==> config.mk <==
export PLATFORM = ihp-sg13g2
export DESIGN_NAME = ctrl_sequencer
export DESIGN_NICKNAME = d
export VERILOG_FILES = /design/src/rtl/ctrl_pkg.sv /design/src/rtl/ctrl_decoder.sv /design/src/rtl/ctrl_sequencer.sv
export SDC_FILE = /design/constraint.sdc
export NUM_CORES = 1
export LEC_CHECK = 0
export BUFFER_PORTS_ARGS = -buffer_cell sg13g2_buf_2
export CAP_MARGIN = 20
export CORE_MARGIN = 18
export CORE_UTILIZATION = 46
export DETAILED_ROUTE_END_ITERATION = 10
export HOLD_SLACK_MARGIN = 0.06
export PLACE_DENSITY = 0.67
export SLEW_MARGIN = 20
export SYNTH_ARGS = -nofsm -noshare
export SYNTH_HDL_FRONTEND = slang
export SYNTH_HIERARCHICAL = 1
export SYNTH_SLANG_ARGS = --single-unit
==> constraint.sdc <==
create_clock -name clk -period 1.6 [get_ports clk]
set_input_delay 0.16 -clock clk [delete_from_list [all_inputs] [get_ports clk]]
set_output_delay 0.16 -clock clk [all_outputs]
set_load 0.01 [all_outputs]
==> src/rtl/ctrl_pkg.sv <==
// Shared definitions for the mini-CPU control sequencer: FSM state encoding,
// ALU operation encoding and the opcode values of the instruction set.
package ctrl_pkg;

    typedef enum logic [2:0] {
        ST_IDLE    = 3'd0,
        ST_FETCH   = 3'd1,
        ST_DECODE  = 3'd2,
        ST_EXECUTE = 3'd3,
        ST_HALT    = 3'd4
    } state_t;

    typedef enum logic [1:0] {
        ALU_ADD = 2'd0,
        ALU_SUB = 2'd1,
        ALU_AND = 2'd2
    } alu_op_t;

    // Opcode values as seen in the upper opcode field of a 4-bit-opcode build.
    localparam logic [3:0] OP_NOP   = 4'h0;
    localparam logic [3:0] OP_LOAD  = 4'h1;
    localparam logic [3:0] OP_ADD   = 4'h4;
    localparam logic [3:0] OP_SUB   = 4'h5;
    localparam logic [3:0] OP_STORE = 4'h6;
    localparam logic [3:0] OP_AND   = 4'h7;
    localparam logic [3:0] OP_JMP   = 4'h8;
    localparam logic [3:0] OP_JZ    = 4'h9;
    localparam logic [3:0] OP_HALT  = 4'hF;

endpackage

==> src/rtl/ctrl_decoder.sv <==
// Purely combinational opcode decoder. Turns the opcode field of the
// instruction register into the control word consumed by ctrl_sequencer.
// Any opcode not listed in ctrl_pkg is flagged as illegal; whether that traps
// or degrades to a NOP is decided by the sequencer.
module ctrl_decoder #(
    parameter int OPC_W = 4
) (
    input  logic [OPC_W-1:0] i_opcode,
    output logic             o_reg_we,
    output logic             o_alu_en,
    output logic [1:0]       o_alu_op,
    output logic             o_store_en,
    output logic             o_is_jmp,
    output logic             o_is_jz,
    output logic             o_is_halt,
    output logic             o_illegal
);
    import ctrl_pkg::*;

    // Opcode to control word; everything defaults to an inert NOP first.
    always_comb begin
        o_reg_we   = 1'b0;
        o_alu_en   = 1'b0;
        o_alu_op   = ALU_ADD;
        o_store_en = 1'b0;
        o_is_jmp   = 1'b0;
        o_is_jz    = 1'b0;
        o_is_halt  = 1'b0;
        o_illegal  = 1'b0;
        case (i_opcode)
            OPC_W'(OP_NOP): begin
            end
            OPC_W'(OP_LOAD): begin
                o_reg_we = 1'b1;
            end
            OPC_W'(OP_ADD): begin
                o_alu_en = 1'b1;
                o_alu_op = ALU_ADD;
            end
            OPC_W'(OP_SUB): begin
                o_alu_en = 1'b1;
                o_alu_op = ALU_SUB;
            end
            OPC_W'(OP_AND): begin
                o_alu_en = 1'b1;
                o_alu_op = ALU_AND;
            end
            OPC_W'(OP_STORE): begin
                o_store_en = 1'b1;
            end
            OPC_W'(OP_JMP): begin
                o_is_jmp = 1'b1;
            end
            OPC_W'(OP_JZ): begin
                o_is_jz = 1'b1;
            end
            OPC_W'(OP_HALT): begin
                o_is_halt = 1'b1;
            end
            default: begin
                o_illegal = 1'b1;
            end
        endcase
    end

endmodule

==> src/rtl/ctrl_sequencer.sv <==
// Multi-cycle instruction sequencer for the mini CPU.
// IDLE -> FETCH -> DECODE -> EXECUTE -> FETCH ... with HALT as a terminal
// state left only through reset. Owns the program counter and instruction
// register and pulses registered one-cycle strobes during EXECUTE.
// Optional feature: define CTRL_SEQ_ILLEGAL_TRAP_EN to make illegal opcodes
// trap (sticky trap + halted, no strobes, PC held); otherwise they run as NOP
// and trap stays 0.
module ctrl_sequencer #(
    parameter int PC_W   = 4,
    parameter int OPC_W  = 4,
    parameter int OPR_W  = 4,
    parameter int REG_AW = 2,
    localparam int INSTR_W = OPC_W + OPR_W
) (
    input  logic               clk,
    input  logic               rst_n,
    input  logic               run,
    input  logic [INSTR_W-1:0] instr,
    input  logic               instr_valid,
    input  logic               zero_flag,
    output logic [PC_W-1:0]    pc,
    output logic               instr_req,
    output logic               reg_we,
    output logic [REG_AW-1:0]  reg_waddr,
    output logic [1:0]         alu_op,
    output logic               alu_en,
    output logic               store_en,
    output logic               halted,
    output logic               trap
);
    import ctrl_pkg::*;

`ifdef CTRL_SEQ_ILLEGAL_TRAP_EN
    localparam bit TRAP_EN = 1'b1;
`else
    localparam bit TRAP_EN = 1'b0;
`endif

    state_t              r_state;
    state_t              w_state_next;
    logic [PC_W-1:0]     r_pc;
    logic [PC_W-1:0]     w_pc_next;
    logic [INSTR_W-1:0]  r_ir;
    logic [INSTR_W-1:0]  w_ir_next;
    logic                r_reg_we;
    logic                w_reg_we_next;
    logic                r_alu_en;
    logic                w_alu_en_next;
    logic                r_store_en;
    logic                w_store_en_next;
    logic [1:0]          r_alu_op;
    logic [1:0]          w_alu_op_next;
    logic [REG_AW-1:0]   r_reg_waddr;
    logic [REG_AW-1:0]   w_reg_waddr_next;
    logic                r_halted;
    logic                w_halted_next;
    logic                r_trap;
    logic                w_trap_next;

    logic [OPC_W-1:0]    w_opcode;
    logic [OPR_W-1:0]    w_operand;
    logic [PC_W-1:0]     w_target;
    logic                w_dec_reg_we;
    logic                w_dec_alu_en;
    logic [1:0]          w_dec_alu_op;
    logic                w_dec_store_en;
    logic                w_dec_is_jmp;
    logic                w_dec_is_jz;
    logic                w_dec_is_halt;
    logic                w_dec_illegal;
    logic                w_trap_take;

    assign w_opcode  = r_ir[INSTR_W-1 -: OPC_W];
    assign w_operand = r_ir[OPR_W-1:0];
    // Operand is zero-extended or truncated to the PC width.
    assign w_target  = PC_W'(w_operand);
    // In the default build this folds to 0 and illegal opcodes behave as NOP.
    assign w_trap_take = TRAP_EN && w_dec_illegal;

    ctrl_decoder #(
        .OPC_W (OPC_W)
    ) u_decoder (
        .i_opcode   (w_opcode),
        .o_reg_we   (w_dec_reg_we),
        .o_alu_en   (w_dec_alu_en),
        .o_alu_op   (w_dec_alu_op),
        .o_store_en (w_dec_store_en),
        .o_is_jmp   (w_dec_is_jmp),
        .o_is_jz    (w_dec_is_jz),
        .o_is_halt  (w_dec_is_halt),
        .o_illegal  (w_dec_illegal)
    );

    // Next-state, next-PC and next-output computation; strobes default low.
    always_comb begin
        w_state_next     = r_state;
        w_pc_next        = r_pc;
        w_ir_next        = r_ir;
        w_reg_we_next    = 1'b0;
        w_alu_en_next    = 1'b0;
        w_store_en_next  = 1'b0;
        w_alu_op_next    = r_alu_op;
        w_reg_waddr_next = r_reg_waddr;
        w_halted_next    = r_halted;
        w_trap_next      = r_trap;
        case (r_state)
            ST_IDLE: begin
                if (run) begin
                    w_state_next = ST_FETCH;
                end
            end
            ST_FETCH: begin
                if (instr_valid) begin
                    w_ir_next    = instr;
                    w_state_next = ST_DECODE;
                end
            end
            ST_DECODE: begin
                w_state_next = ST_EXECUTE;
                if (!w_trap_take) begin
                    w_reg_we_next    = w_dec_reg_we;
                    w_alu_en_next    = w_dec_alu_en;
                    w_store_en_next  = w_dec_store_en;
                    w_reg_waddr_next = w_operand[REG_AW-1:0];
                    if (w_dec_alu_en) begin
                        w_alu_op_next = w_dec_alu_op;
                    end
                end
            end
            ST_EXECUTE: begin
                if (w_trap_take) begin
                    w_state_next  = ST_HALT;
                    w_halted_next = 1'b1;
                    w_trap_next   = 1'b1;
                end else if (w_dec_is_halt) begin
                    w_state_next  = ST_HALT;
                    w_halted_next = 1'b1;
                end else begin
                    w_state_next = ST_FETCH;
                    if (w_dec_is_jmp || (w_dec_is_jz && zero_flag)) begin
                        w_pc_next = w_target;
                    end else begin
                        w_pc_next = r_pc + PC_W'(1);
                    end
                end
            end
            ST_HALT: begin
                w_state_next = ST_HALT;
            end
            default: begin
                w_state_next = ST_IDLE;
            end
        endcase
    end

    // FSM state register.
    always_ff @(posedge clk or negedge rst_n) begin
        if (!rst_n) begin
            r_state <= ST_IDLE;
        end else begin
            r_state <= w_state_next;
        end
    end

    // PC, IR, strobe and status registers; reset clears strobes at once.
    always_ff @(posedge clk or negedge rst_n) begin
        if (!rst_n) begin
            r_pc        <= '0;
            r_ir        <= '0;
            r_reg_we    <= 1'b0;
            r_alu_en    <= 1'b0;
            r_store_en  <= 1'b0;
            r_alu_op    <= ALU_ADD;
            r_reg_waddr <= '0;
            r_halted    <= 1'b0;
            r_trap      <= 1'b0;
        end else begin
            r_pc        <= w_pc_next;
            r_ir        <= w_ir_next;
            r_reg_we    <= w_reg_we_next;
            r_alu_en    <= w_alu_en_next;
            r_store_en  <= w_store_en_next;
            r_alu_op    <= w_alu_op_next;
            r_reg_waddr <= w_reg_waddr_next;
            r_halted    <= w_halted_next;
            r_trap      <= w_trap_next;
        end
    end

    assign pc        = r_pc;
    assign instr_req = (r_state == ST_FETCH);
    assign reg_we    = r_reg_we;
    assign alu_en    = r_alu_en;
    assign store_en  = r_store_en;
    assign alu_op    = r_alu_op;
    assign reg_waddr = r_reg_waddr;
    assign halted    = r_halted;
    assign trap      = r_trap;

endmodule

==> ihp-sg13g2_excerpts/config.mk <==
# Some lines of ihp-sg13g2/config.mk
# The design's config.mk overrides what is set with ?=.
export DONT_USE_CELLS += \
sg13g2_lgcp_1 \
sg13g2_sighold \
sg13g2_slgcp_1 \
sg13g2_dfrbp_2
export MIN_ROUTING_LAYER    ?= Metal2
export MAX_ROUTING_LAYER    ?= Metal5
==> ihp-sg13g2_excerpts/tech.lef <==
# Some lines of ihp-sg13g2/lef/sg13g2_tech.lef
LAYER Metal1
  TYPE ROUTING ;
  DIRECTION HORIZONTAL ;
  PITCH 0.42 ;
  WIDTH 0.16 ;
END Metal1
LAYER Metal2
  TYPE ROUTING ;
  DIRECTION VERTICAL ;
  PITCH 0.48 ;
  WIDTH 0.20 ;
END Metal2
LAYER Metal3
  TYPE ROUTING ;
  DIRECTION HORIZONTAL ;
  PITCH 0.42 ;
  WIDTH 0.20 ;
END Metal3
LAYER Metal4
  TYPE ROUTING ;
  DIRECTION VERTICAL ;
  PITCH 0.48 ;
  WIDTH 0.20 ;
END Metal4
LAYER Metal5
  TYPE ROUTING ;
  DIRECTION HORIZONTAL ;
  PITCH 0.42 ;
  WIDTH 0.20 ;
END Metal5
# Some lines of ihp-sg13g2/lef/sg13g2_stdcell.lef
SITE CoreSite
  CLASS CORE ;
  SIZE 0.48 BY 3.78 ;
END CoreSite
==> ihp-sg13g2_excerpts/setRC.tcl <==
# Some lines of ihp-sg13g2/setRC.tcl
# kohm/um and pF/um, for estimates until the routed wires are extracted.
set_layer_rc -layer Metal2 -resistance 2.53519E-03 -capacitance 1.69121E-04
set_layer_rc -layer Metal3 -resistance 1.54329E-03 -capacitance 1.82832E-04
set_layer_rc -layer Metal4 -resistance 6.31424E-04 -capacitance 1.66454E-04
set_layer_rc -layer Metal5 -resistance 6.84051E-04 -capacitance 8.57431E-05
set_wire_rc -signal -resistance 2.07259E-03 -capacitance 1.73072E-04
set_wire_rc -clock -resistance 2.48603E-03 -capacitance 1.44812E-04
==> ihp-sg13g2_excerpts/cells.lib <==
/* Excerpt of the cell library that the flow read, with its values unchanged. It holds, for a
   selection of cell families, the type with the most instances after synthesis (run 1). It also
   covers part of the worst setup path after layout (run 1). Delay tables are given for some arcs of
   that path. Further tables are examples, with their first few index points only. Everything else
   is left out. */
/* ihp-sg13g2/lib/sg13g2_stdcell_typ_1p20V_25C.lib */
library (sg13g2_stdcell_typ_1p20V_25C) {
  delay_model : table_lookup;
  capacitive_load_unit (1,pf);
  leakage_power_unit : "1pW";
  time_unit : "1ns";
  voltage_unit : "1V";
  input_threshold_pct_fall : 50;
  input_threshold_pct_rise : 50;
  nom_temperature : 25;
  nom_voltage : 1.2;
  output_threshold_pct_fall : 50;
  output_threshold_pct_rise : 50;
  slew_lower_threshold_pct_fall : 20;
  slew_lower_threshold_pct_rise : 20;
  slew_upper_threshold_pct_fall : 80;
  slew_upper_threshold_pct_rise : 80;
  operating_conditions (sg13g2_stdcell_typ_1p20V_25C) {
    process : 1;
    temperature : 25;
    voltage : 1.2;
  }
  power_lut_template (POWER_7x7ds1) {
    variable_1 : input_transition_time;
    variable_2 : total_output_net_capacitance;
  }
  lu_table_template (TIMING_DELAY_7x7ds1) {
    variable_1 : input_net_transition;
    variable_2 : total_output_net_capacitance;
  }
  power_lut_template (passive_POWER_7x1ds1) {
    variable_1 : input_transition_time;
  }
  cell (sg13g2_a21oi_1) {
    area : 9.072;
    cell_leakage_power : 114.477;
    pin (Y) {
      direction : "output";
      function : "!((A1*A2)+B1)";
      timing () {
        related_pin : "A1";
        timing_sense : negative_unate;
        timing_type : combinational;
        cell_rise (TIMING_DELAY_7x7ds1) {
          index_1 ("0.0186, 0.0966, 0.174, 0.3294, 0.6408, 1.263, 2.5074");
          index_2 ("0.001, 0.0234, 0.039, 0.0648, 0.108, 0.18, 0.3");
          values ( \
            "0.0469102, 0.178703, 0.268736, 0.417645, 0.666346, 1.08112, 1.77306", \
            "0.0726478, 0.211162, 0.301619, 0.450773, 0.700058, 1.11469, 1.80719", \
            "0.0867366, 0.238452, 0.33006, 0.479457, 0.728737, 1.14493, 1.8359", \
            "0.104241, 0.286579, 0.384197, 0.536899, 0.787412, 1.20277, 1.8944", \
            "0.123357, 0.362764, 0.476565, 0.644055, 0.90416, 1.32262, 2.015", \
            "0.142695, 0.469674, 0.613915, 0.814119, 1.10644, 1.5496, 2.25152", \
            "0.167298, 0.610371, 0.806202, 1.06678, 1.42268, 1.93598, 2.69387" \
          );
        }
      }
    }
    pin (A1) {
      direction : "input";
      capacitance : 0.00301392;
      rise_capacitance : 0.00298592;
      fall_capacitance : 0.00304192;
    }
    pin (A2) {
      direction : "input";
      capacitance : 0.00304949;
      rise_capacitance : 0.00309582;
      fall_capacitance : 0.00300316;
    }
    pin (B1) {
      direction : "input";
      capacitance : 0.00287829;
      rise_capacitance : 0.0029488;
      fall_capacitance : 0.00280779;
    }
  }
  cell (sg13g2_dfrbpq_1) {
    area : 48.9888;
    cell_leakage_power : 510.516;
    pin (Q) {
      direction : "output";
      function : "IQ";
    }
    pin (CLK) {
      direction : "input";
      capacitance : 0.00276968;
      rise_capacitance : 0.00296935;
      fall_capacitance : 0.00253673;
      internal_power () {
        rise_power (passive_POWER_7x1ds1) {
          index_1 ("0.0186, 0.0966, 0.174");
          values ( \
            "0.0110468, 0.0106605, 0.0106869" \
          );
        }
      }
    }
    pin (D) {
      direction : "input";
      capacitance : 0.00141962;
      rise_capacitance : 0.00140953;
      fall_capacitance : 0.00142972;
    }
    pin (RESET_B) {
      direction : "input";
      capacitance : 0.00508666;
      rise_capacitance : 0.00509659;
      fall_capacitance : 0.00507838;
    }
    ff (IQ,IQN) {
      clear : "RESET_B'";
      clocked_on : "CLK";
      next_state : "D";
    }
  }
  cell (sg13g2_mux2_1) {
    area : 18.144;
    cell_leakage_power : 246.339;
    pin (X) {
      direction : "output";
      function : "(!S*A0)+(S*A1)";
      internal_power () {
        related_pin : "S";
        rise_power (POWER_7x7ds1) {
          index_1 ("0.0186, 0.0966");
          index_2 ("0.001, 0.0234");
          values ( \
            "0.00907677, 0.00945737", \
            "0.00898543, 0.00934673" \
          );
        }
      }
    }
    pin (A0) {
      direction : "input";
      capacitance : 0.00278055;
      rise_capacitance : 0.00282301;
      fall_capacitance : 0.00273808;
    }
    pin (A1) {
      direction : "input";
      capacitance : 0.00288461;
      rise_capacitance : 0.0029269;
      fall_capacitance : 0.00284232;
    }
    pin (S) {
      direction : "input";
      capacitance : 0.00505031;
      rise_capacitance : 0.00509659;
      fall_capacitance : 0.00500403;
    }
  }
  cell (sg13g2_nor2_1) {
    area : 7.2576;
    pin (Y) {
      direction : "output";
      function : "!(A+B)";
      timing () {
        related_pin : "A";
        timing_sense : negative_unate;
        timing_type : combinational;
        cell_fall (TIMING_DELAY_7x7ds1) {
          index_1 ("0.0186, 0.0966, 0.174, 0.3294, 0.6408, 1.263, 2.5074");
          index_2 ("0.001, 0.0234, 0.039, 0.0648, 0.108, 0.18, 0.3");
          values ( \
            "0.025147, 0.0766595, 0.111257, 0.168277, 0.263659, 0.422567, 0.687349", \
            "0.0514367, 0.123247, 0.160424, 0.218452, 0.313842, 0.472716, 0.7375", \
            "0.0665129, 0.158645, 0.202051, 0.265063, 0.362905, 0.521918, 0.786488", \
            "0.0866908, 0.21205, 0.267323, 0.343777, 0.45335, 0.618683, 0.883989", \
            "0.113926, 0.290583, 0.365769, 0.466, 0.602317, 0.793894, 1.07699", \
            "0.148626, 0.400171, 0.507214, 0.64446, 0.829718, 1.07396, 1.41199", \
            "0.191444, 0.541828, 0.697173, 0.897456, 1.15292, 1.49153, 1.93182" \
          );
        }
      }
    }
    pin (A) {
      direction : "input";
      capacitance : 0.00304068;
      rise_capacitance : 0.00301218;
      fall_capacitance : 0.00306918;
    }
    pin (B) {
      direction : "input";
      capacitance : 0.00291906;
      rise_capacitance : 0.00299277;
      fall_capacitance : 0.00284534;
    }
  }
}
Word-level counts from Yosys, hierarchy flattened --
Cells that the tools add are included.
Cells by class: $add $sub $neg 1, equality and inequality tests 14, mux-type cells 15, bitwise logic cells 1, reductions and logical operators 9
Operators by type and width (number):
- $eq 4x3->1 const B | 4
- $pmux 3 s5 | 1
- $eq 4x4->1 const B | 3
- $reduce_and 2->1 | 5
- $mux 1 | 9
- $mux 3 | 3
- $eq 3x2->1 const B | 2
- $add 4x1->4 const B | 1
- $eq 4x1->1 const B | 1
- $mux 4 | 1
- $ne 2x2->1 const B | 2
- $pmux 2 s2 | 1
- $eq 3x1->1 const B | 1
- $eq 3x3->1 const B | 1
- $logic_not 3->1 | 1
- $reduce_or 3->1 | 1
- $logic_and 1x1->1 | 1
- $logic_or 1x1->1 | 1
- $not 1->1 | 1
Word-level totals: bits in registers 23, input bits 13, word-level logic and storage cells 49

Depth between registers and ports, before layout --
Gate-level depths: netlist (run 1).
depth after elaboration 5, depth in mapped cells 7, gate-level depth less buffers 6

Hierarchy --
The synthesis (run 1) kept the hierarchy.
Modules (own cells, without submodules):
- ctrl_sequencer | times used 1, cells each 86, area each 1856.1 µm²
- ctrl_decoder | times used 1, cells each 18, area each 170.6 µm²

Worst setup path after synthesis (run 1) --
OpenSTA, ideal clock, no wires.
path type register to register, from reg r_ir[5], to reg r_pc[3], in the netlist pc[3], arrival time 0.815 ns, data required time 1.464 ns, slack 0.649 ns, cell stages (with the launch flop) 8, buffers on the path 1, clock period less this slack 0.951 ns, cell sequence dfrbpq_1 -> nand2b_2 -> nor2_1 -> a21oi_1 -> buf_2 -> nand4_1 -> o21ai_1 -> a21oi_1
Between the ends: longest elaborated chain between the ends 5
RTL lines:
- start: declaration | RTL line ctrl_sequencer.sv:43 | logic [INSTR_W-1:0] r_ir;
- start signal: assignment | RTL line ctrl_sequencer.sv:179 | r_ir <= w_ir_next;
- $eq 4x4->1
- $mux 1 | RTL line ctrl_decoder.sv:30 | case (i_opcode)
- named net w_dec_is_jz | RTL line ctrl_sequencer.sv:68 | logic w_dec_is_jz;
- $logic_and 1x1->1 | RTL line ctrl_sequencer.sv:140 | if (w_dec_is_jmp || (w_dec_is_jz && zero_flag)) begin
- $logic_or 1x1->1 | RTL line ctrl_sequencer.sv:140
- $mux 4 | RTL line ctrl_sequencer.sv:140
- end signal: assignment | RTL line ctrl_sequencer.sv:178 | r_pc <= w_pc_next;
- end: declaration | RTL line ctrl_sequencer.sv:41 | logic [PC_W-1:0] r_pc;
The timed path passes the listed nets, and every way through them passes these cells. A chain may end at the register's enable or synchronous reset.

Worst setup path in the final report (run 1) --
Same ends and word-level chain as after synthesis.

Cells and area after synthesis (run 1), for the excerpt's cell types --
Instances and area:
- dfrbpq_1 | number 23, area 1126.7 µm²
- mux2_1 | number 12, area 217.7 µm²
- a21oi_1 | number 12, area 108.9 µm²
- nor2_1 | number 8, area 58.1 µm²
- types not in the excerpt (18) | number 49, area 515.3 µm²
- total | number 104, area 2026.7 µm²

Slew, load and delay along the final worst setup path (run 1) --
With extracted wires. A load is pins plus wire; the timer also models wire resistance, so a delay can differ from the table's value at that load.
Launch: path type register to register, clock arrival at the launching flip-flop 0.2015 ns
Arc by arc:
- dfrbpq_1 | pins CLK -> Q, edges rise -> rise, wire delay to the input 0.0000 ns, slew at the input 0.0695 ns, load capacitance 0.0243 pF, arc delay 0.2488 ns
- nand2b_2 | pins A_N -> Y, edges rise -> rise, wire delay to the input 0.0002 ns, slew at the input 0.1044 ns, load capacitance 0.0164 pF, arc delay 0.1331 ns
- nor2_1 | pins A -> Y, edges rise -> fall, wire delay to the input 0.0002 ns, slew at the input 0.0565 ns, load capacitance 0.0046 pF, arc delay 0.0479 ns
- a21oi_1 | pins A1 -> Y, edges fall -> rise, wire delay to the input 0.0000 ns, slew at the input 0.0317 ns, load capacitance 0.0158 pF, arc delay 0.1388 ns
- buf_1 | pins A -> X, edges rise -> rise, wire delay to the input 0.0001 ns, slew at the input 0.1539 ns, load capacitance 0.0324 pF, arc delay 0.1902 ns
- nand4_1 | pins C -> Y, edges rise -> fall, wire delay to the input 0.0003 ns, slew at the input 0.1381 ns, load capacitance 0.0036 pF, arc delay 0.1360 ns
- o21ai_1 | pins B1 -> Y, edges fall -> rise, wire delay to the input 0.0000 ns, slew at the input 0.0872 ns, load capacitance 0.0054 pF, arc delay 0.0657 ns
- a21oi_1 | pins A2 -> Y, edges rise -> fall, wire delay to the input 0.0000 ns, slew at the input 0.0971 ns, load capacitance 0.0020 pF, arc delay 0.0775 ns
End of the path: arrival time 1.2405 ns, data required time 1.6706 ns, slack 0.4302 ns

==> metrics.cfg, run 1 <==
[finish]
drive_gt1_share_pct=28.4
nFillCells=245
finalInstanceArea_um2=2250
diodes=0
utilization_pct=53.6
final_net_count=148
area_growth_pct=12.5
finalNonFillerCells=134

[yosys]
synth_area_um2=2000
avgSynthCellArea_um2=19.8
synthCells=101
syn_nets=114
yosysWarningCount=4

[timing]
finClkSkew_ns=0.0106
rsz0062_at_grt=no
setup_tns_ns=0
slew_viol_final=0
max_freq_mhz=855
tightest_slew_ns=0.343
fin_crit_sh_pct=73.1
relSlewSlack_pct=86.3
setup_viol=0
finalHoldViolCount=0
drv_fanout=0
min_period_ns=1.17

[floorplan]
die_h_um=102
tapCellCount=0
start_util_pct=47.7
num_rows=17
die_area_um2=10400
pin_count=27
fp.coreArea_um2=4190
die_w_um=102

[global_route]
grt_use_metal3_pct=6.65
grt_pass1_wl_um=5000
grtUsagemetal4_pct=0
grt_start_max_net_pins=9
busiest_layer=Metal2
grt_overflow=0
antenna_found_initial=0
metal2_usage_pct=12.0
grt_usage_pct=4.48
grt_pass1_vias=784

[place]
io_buffers=25
dpl_cell_area_um2=2200
place_congestion=0.483
dpl.hpwl_um=2410
dp_cells=128

[critical_path]
cp.arrival_ns=1.24
regToRegSetupSlack_ns=0.43
crit_required_ns=1.67
critPathLaunchType=flop
crit_fanout=8
criticalPathCategory=reg2reg
end_kind=flop

[status]
outcome=finished, final reports clean

[power]
leakagePower_nw=133
vdd_ir_drop_max_v=0.00496
power.density_nw_per_um2=896

[clock_network]
cts_tree=built
clock_latency_ns=0.20
clk_pin_slew_ns=0.07
cts_setup_buffers=0
postCtsHoldBufs=0
cts_sinks=23
htree_levels=2
cts_buffers=5
cts_root_buf=buf_2
cts.repair.resized=0
cts_max_path_buffers=2

[job]
drv_cap=0

[detailed_routing]
ant_nets=0
via_count=784
firstDrtPassIters=4
wl_per_cell_um=23.0
vias_per_cell=5.85
wirelength_um=3080
drc_errors=0
initialDrtViolationCount=44

[min_path]
hold_path_class=in2reg

-- layout by cell type (no fill, tap or decap) --
cell	instances
nand2b_1	4
nand2b_2	2
nor2_1	8
tielo	1
inv_1	4
nor4_2	1
a21o_1	1
o21ai_1	6
dfrbpq_1	23
and2_1	5
nor3_1	1
mux2_1	12
nand3_1	5
inv_8	1
buf_1	6
nand4_1	1
nor3_2	3
a21oi_1	12
nand2_1	7
inv_4	1
buf_2	30
-- per-layer routing --
| layer | wire length (um) | up-vias |
|---|---|---|
| Metal4 | 30 | 0 |
| Metal1 | - | 424 |
| Metal5 | 0 | - |
| Metal3 | 1340 | 8 |
| Metal2 | 1710 | 352 |
-- path summary, 6_finish.rpt --
path / startpoint / endpoint / depth (start not counted)
worst max-delay path: r_ir[5] / pc[3] / 7
worst min-delay path: instr[6] / r_ir[6] / 2
worst max register to register: r_ir[5] / pc[3] / 7
worst min register to register: halted / halted / 1
max in group asynchronous: rst_n / r_ir[0] / 3
min in group asynchronous: rst_n / r_ir[2] / 1
-- per-stage QoR --
step | power (mW) | hold WS [ns] | setup slack, ns
3_3_place_gp | 1.84 | 0.278 | 0.514
4_1_cts | 2.03 | 0.142 | 0.441
3_5_place_dp | 1.86 | 0.285 | 0.455
5_1_grt | 2.14 | 0.126 | 0.329
2_1_floorplan | 1.70 | 0.257 | 0.677
6_report | 2.02 | 0.145 | 0.430
-- power by group --
group,switching [mW],internal (mW)
clock,0.113,0.0643
sequential,0.143,1.10
combinational,0.283,0.309
total,0.540,1.48
-- layout make-up --
class	instances	area [um2]	area share (%)
Tie cell	1	7.26	0.323
Inverter	5	45.4	2.02
Sequential cell	23	1130	50.1
Timing Repair Buffer	31	270	12.0
Clock buffer	5	45.4	2.02
Multi-Input combinational cell	68	749	33.3
Clock inverter	1	5.44	0.242
-- sequential cells by signal (all words and copies together) (netlist names) --
signal / count
halted: 1
store_en: 1
alu_en: 1
r_ir: 8
alu_op: 2
r_state: 3
reg_we: 1
pc: 4
reg_waddr: 2
-- worst max-delay path: stages (launching register included) --
cell and delay (ns):
dfrbpq_1 0.25, nand2b_2 0.13, nor2_1 0.05, a21oi_1 0.14
buf_1 0.19, nand4_1 0.14, o21ai_1 0.07, a21oi_1 0.08
Power figures use the tool's default switching activity.
==> run 2, diff against run 1 <==
==> constraint.sdc (replaced) <==
create_clock -name clk -period 1.1 [get_ports clk]
set_input_delay 0.11 -clock clk [delete_from_list [all_inputs] [get_ports clk]]
set_output_delay 0.11 -clock clk [all_outputs]
set_load 0.01 [all_outputs]
==> metrics.cfg, run 2 (same netlist as run 1, synthesis figures left out) <==
[status]
outcome=finished, final reports clean

[clock_network]
postCtsHoldBufs=0  ; unchanged
cts_buffers=5  ; unchanged
cts_root_buf=buf_2
cts_sinks=23  ; unchanged
clk_pin_slew_ns=0.07  ; about the same
clock_latency_ns=0.19  ; about the same
cts_max_path_buffers=2  ; unchanged
htree_levels=2  ; unchanged
cts_tree=built

[floorplan]
tapCellCount=0  ; unchanged
start_util_pct=47.7  ; unchanged
num_rows=17  ; unchanged
pin_count=27  ; unchanged
die_h_um=102  ; unchanged
die_w_um=102  ; unchanged
fp.coreArea_um2=4190  ; unchanged
die_area_um2=10400  ; unchanged

[global_route]
grt_overflow=0  ; unchanged
antenna_found_initial=0  ; unchanged
grt_usage_pct=4.65  ; +0.17 points
grt_pass1_wl_um=5320  ; +6.5%
grt_pass1_vias=838  ; +6.9%
grt_start_max_net_pins=9  ; unchanged

[timing]
setup_viol=0  ; unchanged
drv_fanout=0  ; unchanged
setup_tns_ns=0  ; unchanged
slew_viol_final=0  ; unchanged
finalHoldViolCount=0  ; unchanged
fin_crit_sh_pct=92.8  ; +20 points
tightest_slew_ns=0.242  ; -0.101 ns
finClkSkew_ns=0.00589  ; -0.00468 ns
min_period_ns=1.02  ; -0.149 ns
rsz0062_at_grt=no
relSlewSlack_pct=90.4  ; +4.0 points
max_freq_mhz=980  ; +15%

[min_path]
whs_endpoint=r_ir[2]
min_path_cells=2  ; unchanged
hold_path_class=in2reg
hp-start=instr[2]

[power]
p_int_mw=2.18  ; +47%
p_seq_share_pct=60.8  ; -1.0 points
power.density_nw_per_um2=1290  ; +44%
switching_share_pct=26.7  ; -0.083 points
power.switching_mw=0.792  ; +47%
total_power_mw=2.97  ; +47%
share_comb_of_total_power_pct=30.7  ; +1.4 points
pwr-share-clk_pct=8.5  ; -0.3 points
leakagePower_nw=130  ; -2.1%
vdd_ir_drop_max_v=0.00841  ; +70%

[critical_path]
crit_fanout=8  ; unchanged
r2r-end=pc[1]
rr_worst_depth=7  ; unchanged
critPathLaunchType=flop
end_kind=flop
cp.arrival_ns=1.08  ; -0.16 ns
regToRegSetupSlack_ns=0.08  ; -0.35 ns
criticalPathCategory=reg2reg
critical_path.startpoint=r_ir[5]
r2r-start=r_ir[5]
crit_required_ns=1.16  ; -0.51 ns

[finish]
area_growth_pct=14.7
finalInstanceArea_um2=2290  ; +1.9%
final_net_count=153  ; +3.4%
drive_gt1_share_pct=28.8  ; +0.42 points
diodes=0  ; unchanged
utilization_pct=54.7  ; +1.0 points
largest_reg_flops=8  ; unchanged
top_register=r_ir
final_common_cell=buf_2
final_cell_mix=buf_2, dfrbpq_1, mux2_1

[detailed_routing]
via_count=789  ; +0.64%
wl_metal2_um=1750  ; +2.4%
firstDrtPassIters=4  ; unchanged
drc_errors=0  ; unchanged
vias_per_cell=5.68  ; -3.0%
initialDrtViolationCount=41  ; -6.8%
wl_per_cell_um=22.6  ; -1.4%
wl_metal3_um=1370  ; +2.3%
ant_nets=0  ; unchanged
wl_metal4_um=28  ; -6.7%
wirelength_um=3150  ; +2.3%

[place]
dpl.hpwl_um=2520  ; +4.7%
io_buffers=25  ; unchanged
place_congestion=0.485  ; +0.46%
dpl_cell_area_um2=2230  ; +1.3%

[job]
drv_cap=0  ; unchanged

==> run 2: worst max-delay path, stage by stage, from the launching register on <==
cell and delay (ns):
dfrbpq_1 0.23, nand2b_2 0.14, nor2_1 0.09, a21oi_2 0.13, buf_1 0.13, nand2_1 0.05
a21oi_1 0.06, a21oi_1 0.07
==> run 2: worst max path at each step <==
stage	to	slack, ns
detailed placement	pc[1]	-0.004
floorplan	pc[3]	0.18
CTS	pc[0]	0.08
global route	pc[2]	0.02
finish	pc[1]	0.08
global placement	pc[1]	0.06
==> run 2: metal layers <==
metal   part of all wire, %  vias up  GRT usage [%]
Metal5                    0        -              0
Metal4                 0.89        0              0
Metal3                   43        4           7.02
Metal2                   56      349           12.3
Metal1                    -      436              -
==> run 2: power by group through the flow <==
| stage | registers (mW) | clock network, mW | logic, mW |
|---|---|---|---|
| after floorplan | 1.82 | 0 | 0.659 |
| after global placement | 1.83 | 0 | 0.883 |
| after detailed placement | 1.83 | 0 | 0.907 |
| after CTS | 1.81 | 0.261 | 0.914 |
| after global routing | 1.85 | 0.290 | 1.02 |
| final | 1.81 | 0.253 | 0.910 |
==> run 2: repair_timing <==
item / in CTS / in global routing
setup buffers: 0 / 1
setup endpoints to repair: 1 / 3
pin swaps: 0 / 1
resized for setup: 1 / 0
==> run 2: layout make-up <==
cell class | instances | area, um2
fill | 240 | 1900
tie | 1 | 7.26
clock buffer | 5 | 45.4
sequential | 23 | 1130
timing repair buffer | 36 | 308
inverter | 5 | 45.4
multi-input combinational | 68 | 755
clock inverter | 1 | 5.44
==> run 2: through the flow <==
stage	cells	hold slack [ns]	setup WS [ns]
floorplan	101	0.207	0.177
global route	139	0.0806	0.0172
detailed placement	132	0.280	-0.00386
global placement	132	0.273	0.0634
finish	139	0.109	0.0795
CTS	138	0.0982	0.0782
==> run 3, diff against run 2 <==
--- a/config.mk
+++ b/config.mk
@@ -5,13 +5,14 @@
 export SDC_FILE = /design/constraint.sdc
 export NUM_CORES = 1
 export LEC_CHECK = 0
+export ABC_AREA = 1
 export BUFFER_PORTS_ARGS = -buffer_cell sg13g2_buf_2
 export CAP_MARGIN = 20
 export CORE_MARGIN = 18
 export CORE_UTILIZATION = 46
 export DETAILED_ROUTE_END_ITERATION = 10
 export HOLD_SLACK_MARGIN = 0.06
-export PLACE_DENSITY = 0.67
+export PLACE_DENSITY = 0.66
 export SLEW_MARGIN = 20
 export SYNTH_ARGS = -nofsm -noshare
 export SYNTH_HDL_FRONTEND = slang
==> metrics.cfg, run 3 <==
[detailed_routing]
wirelength_um=3430  ; +9.0%
firstDrtPassIters=4  ; unchanged
ant_nets=0  ; unchanged
wl_per_cell_um=19.4  ; -14%
initialDrtViolationCount=44  ; +7.3%
vias_per_cell=5.21  ; -8.2%
drc_errors=0  ; unchanged
via_count=922  ; +17%

[floorplan]
die_h_um=103  ; +1.2%
start_util_pct=48.4  ; +0.71 points
fp.coreArea_um2=4290  ; +2.2%
tapCellCount=0  ; unchanged
die_w_um=103  ; +1.2%
pin_count=27  ; unchanged
die_area_um2=10600  ; +2.4%
num_rows=17  ; unchanged

[finish]
multi_input_area_um2=773  ; +2.4%
drive_gt1_share_pct=27.1  ; -1.7 points
area_growth_pct=18.5
regArea_um2=1130  ; unchanged
largest_reg_flops=8  ; unchanged
finalNonFillerCells=177  ; +27%
final_common_cell=buf_2
top_register=r_ir
nFillCells=257  ; +7.1%
utilization_pct=57.3  ; +2.7 points
final_cell_mix=buf_2, nand2_1, dfrbpq_1
final_net_count=191  ; +25%
diodes=0  ; unchanged

[critical_path]
r2r-end=pc[0]
crit_fanout=8  ; unchanged
regToRegSetupSlack_ns=0.14  ; +0.06 ns
critPathLaunchType=flop
rr_worst_depth=8  ; +1
end_kind=flop
cp.arrival_ns=1.04  ; -0.04 ns
crit_required_ns=1.18  ; +0.02 ns
r2r-start=r_ir[5]
criticalPathCategory=reg2reg

[yosys]
yosysWarningCount=4  ; unchanged
avgSynthCellArea_um2=15.1  ; -24%
syn_nets=150  ; +32%
synthCells=137  ; +36%
synth_area_um2=2070  ; +3.7%

[clock_network]
cts_sinks=23  ; unchanged
cts_root_buf=buf_2
clock_latency_ns=0.20  ; about the same
htree_levels=2  ; unchanged
cts_buffers=5  ; unchanged
clk_pin_slew_ns=0.07  ; about the same
cts_tree=built
cts_max_path_buffers=2  ; unchanged

[power]
vdd_ir_drop_max_v=0.00685  ; -19%
leakagePower_nw=123  ; -5.5%
total_power_mw=2.84  ; -4.3%
power.density_nw_per_um2=1160  ; -11%

[place]
dpl.hpwl_um=2750  ; +9.1%
place_congestion=0.484  ; -0.25%
io_buffers=25  ; unchanged
dp_cells=166  ; +26%

[timing]
finClkSkew_ns=0.00692  ; +0.00102 ns
finalHoldViolCount=0  ; unchanged
setup_viol=0  ; unchanged
drv_fanout=0  ; unchanged
min_period_ns=0.960  ; -0.0600 ns
rsz0062_at_grt=no
slew_viol_final=0  ; unchanged
fin_crit_sh_pct=87.3  ; -5.5 points
max_freq_mhz=1040  ; +6.2%
tightest_slew_ns=0.234  ; -0.00832 ns
relSlewSlack_pct=90.7  ; +0.33 points
setup_tns_ns=0  ; unchanged

[global_route]
grt_start_max_net_pins=9  ; unchanged
antenna_found_initial=0  ; unchanged
grt_pass1_vias=939  ; +12%
grt_usage_pct=4.97  ; +0.33 points
grt_overflow=0  ; unchanged
grt_pass1_wl_um=5610  ; +5.4%

[status]
outcome=finished, final reports clean

[min_path]
whs_endpoint=r_ir[4]
min_path_cells=3  ; +1
hp-start=instr[4]
hold_path_class=in2reg

[job]
drv_cap=0  ; unchanged

-- run 3: layout make-up --
cell class,count,area share [%]
sequential,23,45.8
multi-input combinational,87,31.4
clock inverter,1,0.221
inverter,23,5.83
clock buffer,5,1.85
tie,1,0.295
timing repair buffer,37,14.5
-- run 3: worst max-delay path by stage --
| stage | from | endpoint | cells past startpoint |
|---|---|---|---|
| 2_1_floorplan | r_ir[5] | pc[0] | 8 |
| 3_3_place_gp | r_ir[5] | pc[0] | 8 |
| 3_5_place_dp | r_ir[5] | pc[3] | 8 |
| 4_1_cts | r_ir[5] | pc[0] | 8 |
| 5_1_grt | r_ir[4] | pc[0] | 6 |
| 6_report | r_ir[5] | pc[0] | 8 |
-- run 3: stage by stage --
stage / hold slack [ns] / setup slack, ns / instance area, um2
6_report: 0.0838 / 0.140 / 2460
5_1_grt: 0.0637 / 0.0501 / 2460
4_1_cts: 0.0687 / 0.0122 / 2370
3_5_place_dp: 0.276 / 0.0428 / 2320
3_3_place_gp: 0.274 / 0.0740 / 2320
2_1_floorplan: 0.207 / 0.190 / 2070
-- run 3: critical path: stages, from the launching register on --
cell and delay [ns]:
dfrbpq_1 0.29, inv_4 0.05, nand2_2 0.05, nor2_1 0.05
a21oi_2 0.16, nand2b_1 0.09, o21ai_1 0.05, nand2_1 0.06
nand2_1 0.03
-- run 3: timing repair --
item,in CTS,in global routing
resized for setup,0,1
hold buffers,0,4
setup buffers,0,1
endpoints found under the hold margin,0,4
setup endpoints to repair,0,5
-- run 3: routing by layer --
metal | global-route usage [%] | part of all wire [%] | routed length, um
Metal5 | 0 | 0 | 0
Metal4 | 0 | 1.4 | 47
Metal3 | 7.84 | 45 | 1560
Metal2 | 12.7 | 53 | 1830
-- run 3: power by group --
group          internal, mW  switching (mW)
sequential             1.54           0.195
clock                0.0936           0.167
combinational         0.371           0.474
